File: src/rtl/parity_tx_pkg.sv
// Shared types and frame constants for the even-parity serial transmitter.
// Latency: n/a (types only). Backpressure: n/a.
// Build option PARITY_SERIAL_TX_PARITY_EN adds the PARITY state and widens the frame to 11 bits.
package parity_tx_pkg;

   localparam int DATA_BITS = 8;

`ifdef PARITY_SERIAL_TX_PARITY_EN
   localparam int FRAME_BITS = 11;
`else
   localparam int FRAME_BITS = 10;
`endif

   // Fixed 3-bit codes so the encoding does not shift when PARITY is compiled out.
   typedef enum logic [2:0] {
      IDLE   = 3'd0,
      START  = 3'd1,
      DATA   = 3'd2,
`ifdef PARITY_SERIAL_TX_PARITY_EN
      PARITY = 3'd3,
`endif
      STOP   = 3'd4
   } state_t;

   function automatic logic even_parity(input logic [DATA_BITS-1:0] d);
      return ^d;
   endfunction

endpackage

File: src/rtl/baud_tick_gen.sv
// Bit-time divider: tick_o pulses on the last clock of every CLKS_PER_BIT-cycle bit time.
// Latency: tick_o is decoded from the registered count, CLKS_PER_BIT cycles after clear_i drops.
// Backpressure: none; clear_i restarts the count from zero on the next edge.
module baud_tick_gen #(
   parameter int CLKS_PER_BIT = 4
) (
   input  logic clk,
   input  logic rst_n,
   input  logic clear_i,
   output logic tick_o
);

   localparam int CW = (CLKS_PER_BIT > 1) ? $clog2(CLKS_PER_BIT) : 1;
   localparam logic [CW-1:0] LAST = CW'(CLKS_PER_BIT - 1);

   logic [CW-1:0] cnt_q;

   // With CLKS_PER_BIT=1 the count is pinned at 0 and every cycle is a tick.
   assign tick_o = (cnt_q == LAST);

   always_ff @(posedge clk or negedge rst_n) begin
      if (!rst_n) begin
         cnt_q <= '0;
      end else if (clear_i || tick_o) begin
         cnt_q <= '0;
      end else begin
         cnt_q <= cnt_q + 1'b1;
      end
   end

endmodule

File: src/rtl/parity_serial_tx.sv
// Async-serial framer: start + 8 data (LSB first) [+ even parity with PARITY_SERIAL_TX_PARITY_EN] + stop.
// Latency: start bit on tx_o the cycle after the accepting edge; ready_o low for one whole frame.
// Backpressure: ready_o high only in IDLE; data_i/valid_i ignored while a frame is in flight.
module parity_serial_tx
   import parity_tx_pkg::*;
#(
   parameter int CLKS_PER_BIT = 4
) (
   input  logic       clk,
   input  logic       rst_n,
   input  logic [7:0] data_i,
   input  logic       valid_i,
   output logic       ready_o,
   output logic       tx_o,
   output logic       busy_o,
   output logic       parity_o
);

   localparam logic [2:0] LAST_IDX = 3'(DATA_BITS - 1);

   state_t                 state_q, state_d;
   logic [DATA_BITS-1:0]   shreg_q, shreg_d;
   logic [2:0]             idx_q, idx_d;
   logic                   tx_q, tx_d;
   logic                   tick;
   logic                   tick_clear;

`ifdef PARITY_SERIAL_TX_PARITY_EN
   logic                   par_q, par_d;
`endif

   // The counter is held at zero in IDLE so START always gets a full bit time.
   assign tick_clear = (state_q == IDLE) || (state_d != state_q);

   baud_tick_gen #(
      .CLKS_PER_BIT (CLKS_PER_BIT)
   ) u_baud_tick_gen (
      .clk     (clk),
      .rst_n   (rst_n),
      .clear_i (tick_clear),
      .tick_o  (tick)
   );

   always_comb begin
      state_d = state_q;
      shreg_d = shreg_q;
      idx_d   = idx_q;
`ifdef PARITY_SERIAL_TX_PARITY_EN
      par_d   = par_q;
`endif
      case (state_q)
         IDLE: begin
            if (valid_i) begin
               state_d = START;
               shreg_d = data_i;
               idx_d   = '0;
`ifdef PARITY_SERIAL_TX_PARITY_EN
               par_d   = even_parity(data_i);
`endif
            end
         end
         START: begin
            if (tick) begin
               state_d = DATA;
            end
         end
         DATA: begin
            if (tick) begin
               if (idx_q == LAST_IDX) begin
`ifdef PARITY_SERIAL_TX_PARITY_EN
                  state_d = PARITY;
`else
                  state_d = STOP;
`endif
               end else begin
                  idx_d   = idx_q + 3'd1;
                  shreg_d = shreg_q >> 1;
               end
            end
         end
`ifdef PARITY_SERIAL_TX_PARITY_EN
         PARITY: begin
            if (tick) begin
               state_d = STOP;
            end
         end
`endif
         STOP: begin
            if (tick) begin
               state_d = IDLE;
            end
         end
         default: begin
            state_d = IDLE;
         end
      endcase
   end

   // tx_o is registered, so the line level is chosen from where the FSM is going next.
   always_comb begin
      tx_d = 1'b1;
      case (state_d)
         IDLE:    tx_d = 1'b1;
         START:   tx_d = 1'b0;
         DATA:    tx_d = shreg_d[0];
`ifdef PARITY_SERIAL_TX_PARITY_EN
         PARITY:  tx_d = par_d;
`endif
         STOP:    tx_d = 1'b1;
         default: tx_d = 1'b1;
      endcase
   end

   always_ff @(posedge clk or negedge rst_n) begin
      if (!rst_n) begin
         state_q <= IDLE;
         shreg_q <= '0;
         idx_q   <= '0;
         tx_q    <= 1'b1;
      end else begin
         state_q <= state_d;
         shreg_q <= shreg_d;
         idx_q   <= idx_d;
         tx_q    <= tx_d;
      end
   end

`ifdef PARITY_SERIAL_TX_PARITY_EN
   always_ff @(posedge clk or negedge rst_n) begin
      if (!rst_n) begin
         par_q <= 1'b0;
      end else begin
         par_q <= par_d;
      end
   end

   assign parity_o = par_q;
`else
   assign parity_o = 1'b0;
`endif

   assign ready_o = (state_q == IDLE);
   assign busy_o  = (state_q != IDLE);
   assign tx_o    = tx_q;

endmodule
File: config.mk
export PLATFORM = asap7
export DESIGN_NAME = parity_serial_tx
export DESIGN_NICKNAME = d
export VERILOG_FILES = /design/src/rtl/parity_tx_pkg.sv /design/src/rtl/baud_tick_gen.sv /design/src/rtl/parity_serial_tx.sv
export SDC_FILE = /design/constraint.sdc
export NUM_CORES = 1
export LEC_CHECK = 0
export BUFFER_PORTS_ARGS = -buffer_cell BUFx2_ASAP7_75t_R
export CAP_MARGIN = 40
export CORE_MARGIN = 1.5
export CORE_UTILIZATION = 42
export CORNER = BC
export DETAILED_ROUTE_END_ITERATION = 12
export SYNTH_ARGS = -nofsm -noshare
export SYNTH_HDL_FRONTEND = slang
export SYNTH_SLANG_ARGS = --single-unit
export TNS_END_PERCENT = 50
File: constraint.sdc
# times in ps, capacitances in fF
create_clock -name clk -period 240 [get_ports clk]
set_input_delay 36 -clock clk [delete_from_list [all_inputs] [get_ports clk]]
set_output_delay 36 -clock clk [all_outputs]
set_load 2 [all_outputs]
==> results of run 1 <==
## cells by family (layout without fill, tap and decap cells)
family | after synthesis | after routing | share of synthesized area, %
buf+inv | 21 | 33 | 10.23
simple gates | 28 | 28 | 20.24
compound gates | 18 | 18 | 17.24
other cells | 2 | 18 | 0.6674
xor+xnor | 2 | 2 | 2.447
flops | 17 | 17 | 49.17
## routing by layer
layer  track usage (%)  share of wire (%)  vias to the layer above
M7                   0                  0                        -
M1                   -                  -                      338
M6                   0                  0                        0
M3               6.449                 46                       40
M5               2.143                5.5                        0
M4               1.082                6.4                       14
M2               8.325                 41                      489
## stage by stage
stage                     worst slack [ps]  util, %  hold WS (ps)  instances
final                                55.84    51.89         6.319        156
after global routing                 52.03    51.89         5.807        156
after CTS                            57.29    51.89         6.779        156
after detailed placement             58.24    50.92         43.67        152
after global placement               61.31    50.92         43.43        152
after floorplan                      74.86        -         10.21        104
## state kept, by name (all words and copies together), names as in the netlist
register and cells:
shreg_q 8, u_baud_tick_gen.cnt_q 2, tx_o 1, state_q 3
idx_q 3
## placed cells by master (no fill, tap or decap), types with 2 or more instances in the layout
cell | netlist | layout
AO22x1 | 2 | 2
AO32x1 | 2 | 2
NAND2x1 | 4 | 4
AO21x1 | 4 | 4
XOR2x2 | 2 | 2
AO221x2 | 6 | 6
AND3x1 | 10 | 10
AOI21x1 | 2 | 2
TIEHIx1 | 1 | 17
DFFASRHQNx1 | 17 | 17
AND2x2 | 3 | 3
INVx1 | 15 | 15
NOR2x1 | 2 | 2
OR3x1 | 2 | 2
BUFx2 | 1 | 17
## report_power, final
group	internal, mW	switching (mW)
Clock	0.0223	0.0343
Sequential	0.152	0.0313
Combinational	0.113	0.0911
## final cells by class
type / count / share of cell area [%]
clock buffers: 4 / 1.871
inverters: 16 / 4.584
tie cells: 18 / 5.051
flip-flops and latches: 17 / 41.35
well taps: 40 / 7.484
multi-input cells: 48 / 33.58
repair buffers: 13 / 6.080
## worst max-delay path by stage
stage	cells past startpoint	slack, ps	end
2_1_floorplan	5	75	idx_q[2]
3_3_place_gp	4	61	idx_q[1]
3_5_place_dp	4	58	idx_q[1]
4_1_cts	4	57	idx_q[1]
5_1_grt	4	52	idx_q[1]
6_report	4	56	idx_q[1]
==> results_dict.tcl, run 1 <==
set metrics [dict create \
    rsz0062_at_grt "no" \
    setup_viol 0 \
    die_w_um 8.586 \
    crit_path_cell_trace "AND4x2 -> INVx2 -> AO22x1 -> AO32x1" \
    yosysWarnings 1 \
    cts_tree "done" \
    dp_hpwl_um 166.4 \
    r2r_cells 4 \
    fin_tns_setup_ps 0 \
    yosysMostFrequentCell "DFFASRHQNx1" \
    yosys-top-cells-area "DFFASRHQNx1 (49%), AO221x2 (7.3%), AND3x1 (6.7%)" \
    grt_overflow 0 \
    num_vias 881 \
    clock_path_buffers 2 \
    drt_iter0_markers 27 \
    cts.sinks 17 \
    synthCells 88 \
    drive_gt1_share_pct 29.31 \
    fmax_ghz 5.430 \
    synth_top_area_cell "DFFASRHQNx1" \
    final_cell_area_sq_um 15.59 \
    end_kind "flip-flop" \
    seqCellArea_sq_um 6.444 \
    wl_per_cell_um 1.404 \
    clock_skew_ps 2.512 \
    synth_top_area_share_pct 49.17 \
    place_area_sq_um 15.29 \
    reg2reg_from "state_q[1]" \
    io_pins 15 \
    cts_made_buffers 3 \
    cts_resized 0 \
    synthTopCellsByCount "DFFASRHQNx1 (17), INVx1 (15), AND3x1 (10)" \
    hp-class "primary input to async pin" \
    critPathKind "flip-flop to flip-flop" \
    finalHoldViolCount 0 \
    worstMarginPinSlew_ps 56.02 \
    cts_hold_buffers 0 \
    drt-m2-wl_um 90 \
    synthToLayoutAreaGrowth_pct 18.91 \
    path_max_fanout 12 \
    drv_slew 0 \
    drcViolationCount 0 \
    cp-start-kind "flip-flop" \
    gp_congestion 0.4687 \
    crit_buf_inv 1 \
    slowest_delay_ps 65 \
    grt.total_usage_pct 3.654 \
    synthesis.area_sq_um 13.11 \
    critPathArrivalTime_ps 214 \
    ir_worst_vdd_uv 9481 \
    htreeDepth 1 \
    clkLatencyLatePin_ps 33 \
    wl_um 219 \
    p_per_area_mw_per_mm2 28470 \
    synth_cell_types 28 \
    p_total_mw 0.4438 \
    rows 20 \
    synthFlopType "DFFASRHQNx1" \
    grt_max_degree 18 \
    postRouteAntennaNets 0 \
    die_area_sq_um 73.72 \
    cts.clk_slew.worst_paths_ps 22 \
    startpoint "state_q[1]" \
    routed_via_density 5.647 \
    wl_m3_um 101 \
    regToRegEndpoint "idx_q[1]" \
    grt_pass1_wl_um 349 \
    dieHeight_um 8.586 \
    maxCapViolCount 0 \
    wl_m4_um 14 \
    postCtsSetupBuffers 0 \
    min_period_ps 184.2 \
    synth-seq-area-share_pct 49.17 \
    port-buffer-count 13 \
    yosys_register_bits 17 \
    grt_pass1_vias 789 \
    cts_root_buf "BUFx2" \
    critical-path-top-delay-family "flip-flops" \
    core_area_sq_um 30.03 \
    r2r_setup_slack_ps 56 \
    fillers 171 \
    cp_slowest_cell "DFFASRHQNx1" \
    relSlewSlack_pct 82.49 \
    leakagePower_nw 6.427 \
    start_util_pct 43.64 \
    syn_avg_cell_area_sq_um 0.1489 \
    firstDrtPassIters 2 \
    status "complete, no violations" \
    fin_nets 128 \
    antenna_cells 0 \
    period_share_pct 76.73 \
    cp.required_ps 270 \
    multiInputGateArea_sq_um 5.234 \
    synthArstFlopShare_pct 100.0 \
]
Power figures use the tool's default switching activity.
==> run 2, diff against run 1 <==
PLACE_DENSITY = 0.66   (was unset)
clock period = 150 ps   (was 240 ps; I/O delays follow)
==> run 2 against run 1 <==
  * The flow now finishes with violations (negative setup slack)
  * Worst setup slack worse by 71 ps
  * Hold slack worse by 4.1 ps
  * Clock skew down 0.28 ps
  * Via count is 9.5% higher
  * Non-clock buffer count is 18 higher
  * Sequential share of layout area is 4.4 points lower
  * Register-to-register slack worse by 70 ps
==> results_dict.tcl, run 2 (synthesized netlist as in run 1, its figures left out) <==
set metrics [dict create \
    status "finished with violations" \
    violations "negative setup slack" \
    drive_gt1_share_pct 40.30 \
    slowest_delay_ps 51 \
    dieHeight_um 8.586 \
    wl_m4_um 20 \
    r2r_cells 5 \
    routed_via_density 5.546 \
    cp_slowest_cell "DFFASRHQNx1" \
    intPower_mw 0.5208 \
    combinationalPowerShare_pct 54.1 \
    swShare_pct 33.84 \
    clock_skew_ps 2.237 \
    finalHoldViolCount 0 \
    regToRegEndpoint "shreg_q[5]" \
    reg2reg_from "idx_q[0]" \
    grt_pass1_vias 901 \
    rows 20 \
    drcViolationCount 0 \
    ir_worst_vdd_uv 17110 \
    power.share.sequential_pct 34.6 \
    num_vias 965 \
    core_area_sq_um 30.03 \
    grt_pass1_wl_um 388 \
    wl_m3_um 122 \
    cts.sinks 17 \
    r2r_setup_slack_ps -14 \
    rsz0062_at_grt "yes" \
    place_ws_ps -15.48 \
    maxCapViolCount 0 \
    cp-start-kind "flip-flop" \
    cts_made_buffers 3 \
    die_area_sq_um 73.72 \
    end_kind "output port" \
    port-buffer-count 13 \
    fmax_ghz 6.067 \
    postRouteAntennaNets 0 \
    antenna_cells 0 \
    cts.clk_slew.worst_paths_ps 21 \
    critPathArrivalTime_ps 142 \
    critPathMostFrequentCell "BUFx3" \
    drt-m2-wl_um 89 \
    relSlewSlack_pct 82.57 \
    grt.total_usage_pct 3.967 \
    period_share_pct 109.9 \
    clkPwrFrac_pct 11.2 \
    p_per_area_mw_per_mm2 45180 \
    holdPathStages 2 \
    fin_nets 146 \
    dp_hpwl_um 184.9 \
    die_w_um 8.586 \
    fin_cells 174 \
    final_core_util_pct 58.01 \
    min_period_ps 164.8 \
    cp.required_ps 128 \
    top_regs "shreg_q (8), idx_q (3), state_q (3)" \
    critPathKind "flip-flop to output port" \
    hp-class "primary input to flip-flop" \
    worstMarginPinSlew_ps 55.78 \
    highest_layer "M5" \
    crit_path_cell_trace "BUFx3 -> AND3x1 -> INVx1 -> BUFx3" \
    cts_tree "done" \
    startpoint "state_q[2]" \
    clock_path_buffers 2 \
    place_inst 164 \
    synthToLayoutAreaGrowth_pct 32.93 \
    setup_viol 16 \
    largest_register_ffs 8 \
    hp-start "data_i[7]" \
    path_max_fanout 3 \
    cts_root_buf "BUFx2" \
    start_util_pct 43.64 \
    most-common-layout-cells "BUFx2 (17), DFFASRHQNx1 (17), TIEHIx1 (17)" \
    top_register "shreg_q" \
    grt_overflow 0 \
    io_pins 15 \
    gp_congestion 0.4839 \
    wl_per_cell_um 1.379 \
    firstDrtPassIters 2 \
    htreeDepth 1 \
    final.setup.worst_slack_ps -14.82 \
    leakagePower_nw 8.885 \
    drv_slew 0 \
    clkLatencyLatePin_ps 32 \
    holdPathEnd "shreg_q[7]" \
    grt_max_degree 18 \
    p_switching_mw 0.2664 \
    wl_um 240 \
    drt_iter0_markers 24 \
]
[run 2: what timing repair did]
action | 4_1_cts | 5_1_grt
hold buffers | 1 | 0
setup endpoints to repair | 14 | 16
endpoints found under the hold margin | 16 | 0
pin swaps | 3 | 2
setup buffers | 4 | 1
resized for setup | 3 | 2
[run 2: worst max path at each step]
stage	end	slack, ps	depth (start not counted)
2_1_floorplan	idx_q[2]	-12	5
3_3_place_gp	shreg_q[3]	-13	5
3_5_place_dp	shreg_q[5]	-15	5
4_1_cts	busy_o	-16	4
5_1_grt	shreg_q[5]	-18	5
6_report	busy_o	-15	4
[run 2: power groups by stage]
stage | clock network (mW) | registers, mW | logic [mW]
2_1_floorplan | 0 | 0.283 | 0.304
3_3_place_gp | 0 | 0.280 | 0.382
3_5_place_dp | 0 | 0.282 | 0.384
4_1_cts | 0.0901 | 0.274 | 0.408
5_1_grt | 0.0934 | 0.276 | 0.441
6_report | 0.0883 | 0.273 | 0.426
[run 2: area by class of cell]
type	count	area (sq um)
Clock buffer	4	0.2916
Fill cell	166	12.61
Inverter	16	0.7436
Multi-Input combinational cell	48	5.351
Sequential cell	17	6.444
Tap cell	40	1.166
Tie cell	18	0.7873
Timing Repair Buffer	31	2.639
[run 2: per-layer routing]
metal / GRT usage [%] / vias up
M7: 0 / -
M6: 0 / 0
M5: 1.593 / 0
M4: 1.244 / 12
M3: 7.837 / 44
M2: 8.649 / 535
M1: - / 374
[run 2: critical path: cells and delay by family, from the launching register on]
kind	cells	cell delay (ps)
buffers and inverters	3	38
DFF	1	51
and+or+nand+nor	1	20
[run 2: metrics by stage]
step | cell area, sq um | TNS [ps] | hold slack [ps] | power [mW]
finish | 17.42 | -161.2 | 2.250 | 0.7873
global route | 17.42 | -217.4 | 1.534 | 0.8112
CTS | 17.20 | -157.4 | 2.146 | 0.7713
detailed placement | 16.40 | -142.4 | 30.18 | 0.6665
global placement | 16.40 | -115.1 | 29.77 | 0.6623
floorplan | 13.81 | -96.72 | -3.292 | 0.5876
==> run 3, diff against run 2 <==
PLACE_DENSITY = 0.65   (was 0.66)
SYNTH_HIERARCHICAL = 1   (was unset)
SYNTH_MINIMUM_KEEP_SIZE = 0   (was unset)
==> run 3 against run 2 <==
  * The flow still finishes with violations (negative setup slack)
  * Register-to-register slack about the same
  * Combinational power up 16%
  * Synthesized cell count rose by 9.1%
  * First-iteration DRC count is 58% higher
  * Worst setup slack gained 1.5 ps
  * Maximum frequency grew 0.91%
  * Cell area is 12% higher
  * Clock-buffer cell count unchanged
  * Highest routed layer unchanged
  * Hold slack worse by 0.82 ps
==> results_dict.tcl, run 3 <==
set metrics [dict create \
    p_switching_mw 0.3037 \
    synth-seq-area-share_pct 45.80 \
    drt_iter0_markers 38 \
    intPower_mw 0.5570 \
    start_util_pct 45.52 \
    synth_top_area_cell "DFFASRHQNx1" \
    synth_fa_ha_area_share_pct 0 \
    leakagePower_nw 10.61 \
    fin_nets 161 \
    clkPwrFrac_pct 10.5 \
    synth-simple-area-share_pct 24.56 \
    synthArstFlopShare_pct 100.0 \
    r2r_cells 5 \
    reg2reg_from "state_q[1]" \
    p_per_area_mw_per_mm2 44290 \
    holdPathEnd "shreg_q[7]" \
    cp-start-kind "flip-flop" \
    violations "negative setup slack" \
    final_cell_area_sq_um 19.44 \
    place_inst 175 \
    hp-class "primary input to flip-flop" \
    synth_cell_types 31 \
    rsz0062_at_grt "yes" \
    synth-xor-area-share_pct 2.383 \
    cp.required_ps 179 \
    drcViolationCount 0 \
    grt_pass1_vias 981 \
    largest_register_ffs 8 \
    synthToLayoutAreaGrowth_pct 38.13 \
    combinationalPowerShare_pct 57.5 \
    htreeDepth 1 \
    worstMarginPinSlew_ps 56.94 \
    finalHoldViolCount 0 \
    gp_congestion 0.5120 \
    swShare_pct 35.28 \
    clock_path_buffers 2 \
    ir_worst_vdd_uv 18680 \
    antenna_cells 0 \
    synthTopCellsByCount "INVx1 (18), DFFASRHQNx1 (17), AND2x2 (9)" \
    most-common-layout-cells "BUFx3 (20), INVx1 (18), BUFx2 (17), DFFASRHQNx1 (17), TIEHIx1 (17)" \
    top_regs "shreg_q (8), idx_q (3), state_q (3)" \
    cts_tree "done" \
    clkLatencyLatePin_ps 33 \
    period_share_pct 108.9 \
    layout_commonest_cell "BUFx3" \
    synth-compound-area-share_pct 17.20 \
    synthFlopType "DFFASRHQNx1" \
    io_pins 15 \
    place_ws_ps -11.71 \
    rows 20 \
    critPathKind "flip-flop to flip-flop" \
    wl_per_cell_um 1.402 \
    cts_made_buffers 3 \
    routed_via_density 5.439 \
    port-buffer-count 13 \
    p_total_mw 0.8607 \
    relSlewSlack_pct 82.21 \
    grt_max_degree 18 \
    yosysWarnings 33 \
    maxCapViolCount 0 \
    hp-start "data_i[7]" \
    yosysMostFrequentCell "INVx1" \
    holdPathStages 2 \
    die_area_sq_um 77.21 \
    synthCells 96 \
    synth_top_area_share_pct 45.80 \
    grt.total_usage_pct 4.461 \
    die_w_um 8.787 \
    min_period_ps 163.3 \
    yosys-top-cells-area "DFFASRHQNx1 (46%), AO221x2 (6.8%), AND2x2 (5.6%)" \
    final.setup.worst_slack_ps -13.33 \
    top_register "shreg_q" \
    synth_comb_area_leader "simple AND/OR/NAND/NOR gates" \
    firstDrtPassIters 2 \
    wl_um 265 \
    yosys_register_bits 17 \
    grt_pass1_wl_um 435 \
    synthesis.area_sq_um 14.07 \
    fin_tns_setup_ps -147.0 \
    regToRegEndpoint "shreg_q[1]" \
    syn_avg_cell_area_sq_um 0.1466 \
    setup_viol 14 \
    num_vias 1028 \
    core_area_sq_um 30.91 \
    cts_root_buf "BUFx2" \
    place_area_sq_um 17.92 \
    drive_gt1_share_pct 46.98 \
    drv_slew 0 \
    grt_overflow 0 \
    path_max_fanout 8 \
    postRouteAntennaNets 0 \
    cts.sinks 17 \
    r2r_setup_slack_ps -13 \
    critPathArrivalTime_ps 193 \
    dieHeight_um 8.787 \
    fmax_ghz 6.123 \
    dp_hpwl_um 201.3 \
    cts.clk_slew.worst_paths_ps 23 \
    end_kind "flip-flop" \
    status "finished with violations" \
    fin_cells 189 \
    power.share.sequential_pct 32.0 \
    clock_skew_ps 2.827 \
]
run 3: logic make-up (layout without fill, tap and decap cells):
family                 after synthesis  in the layout
buffers and inverters               23             61
AO/OA/AOI/OAI                       19             19
XOR/XNOR                             2              2
flip-flops                          17             17
other                                3             18
AND/OR/NAND/NOR                     32             32
run 3: routing by layer:
| metal | up-vias | global-route usage, % | wire (um) |
|---|---|---|---|
| M5 | 0 | 2.023 | 10 |
| M4 | 12 | 1.543 | 19 |
| M3 | 54 | 9.381 | 133 |
| M6 | 0 | 0 | 0 |
| M2 | 558 | 8.797 | 101 |
| M7 | - | 0 | 0 |
| M1 | 404 | - | - |
run 3: cell type report:
class / count / area, sq um
Timing Repair Buffer: 39 / 3.572
Sequential cell: 17 / 6.444
Multi-Input combinational cell: 53 / 6.386
Tie cell: 18 / 0.7873
Fill cell: 159 / 11.47
Inverter: 18 / 0.7873
Clock buffer: 4 / 0.2916
Tap cell: 40 / 1.166
run 3: critical path: stages (launching register included):
cell         delay, ps
DFFASRHQNx1         46
BUFx3               18
BUFx6f              13
OR4x2               37
AND2x4              21
AO221x2             24
run 3: stage by stage:
step	hold slack (ps)	utilization, %
3_3_place_gp	29.80	57.97
3_5_place_dp	30.28	57.97
5_1_grt	0.07707	62.88
2_1_floorplan	-3.292	-
6_report	1.434	62.88
4_1_cts	1.313	62.31
run 3: repair_timing:
item	4_1_cts	5_1_grt
hold endpoints to repair	17	0
gates resized for setup	7	2
pin swaps	11	2
hold buffers	2	0
setup buffers	7	1
setup endpoints to repair	15	16
run 3: how the worst max path moves through the flow:
stage / startpoint / to
CTS: idx_q[1] / shreg_q[5]
detailed placement: idx_q[0] / shreg_q[1]
global route: state_q[1] / ready_o
floorplan: u_baud_tick_gen/cnt_q[0] / shreg_q[1]
finish: state_q[1] / shreg_q[1]
global placement: idx_q[0] / shreg_q[1]
run 3: power by group through the flow:
stage / combinational [mW] / clock (mW) / sequential (mW)
2_1_floorplan: 0.328 / 0 / 0.277
3_3_place_gp: 0.421 / 0 / 0.281
3_5_place_dp: 0.424 / 0 / 0.283
4_1_cts: 0.486 / 0.0905 / 0.276
5_1_grt: 0.513 / 0.0972 / 0.279
6_report: 0.495 / 0.0907 / 0.275
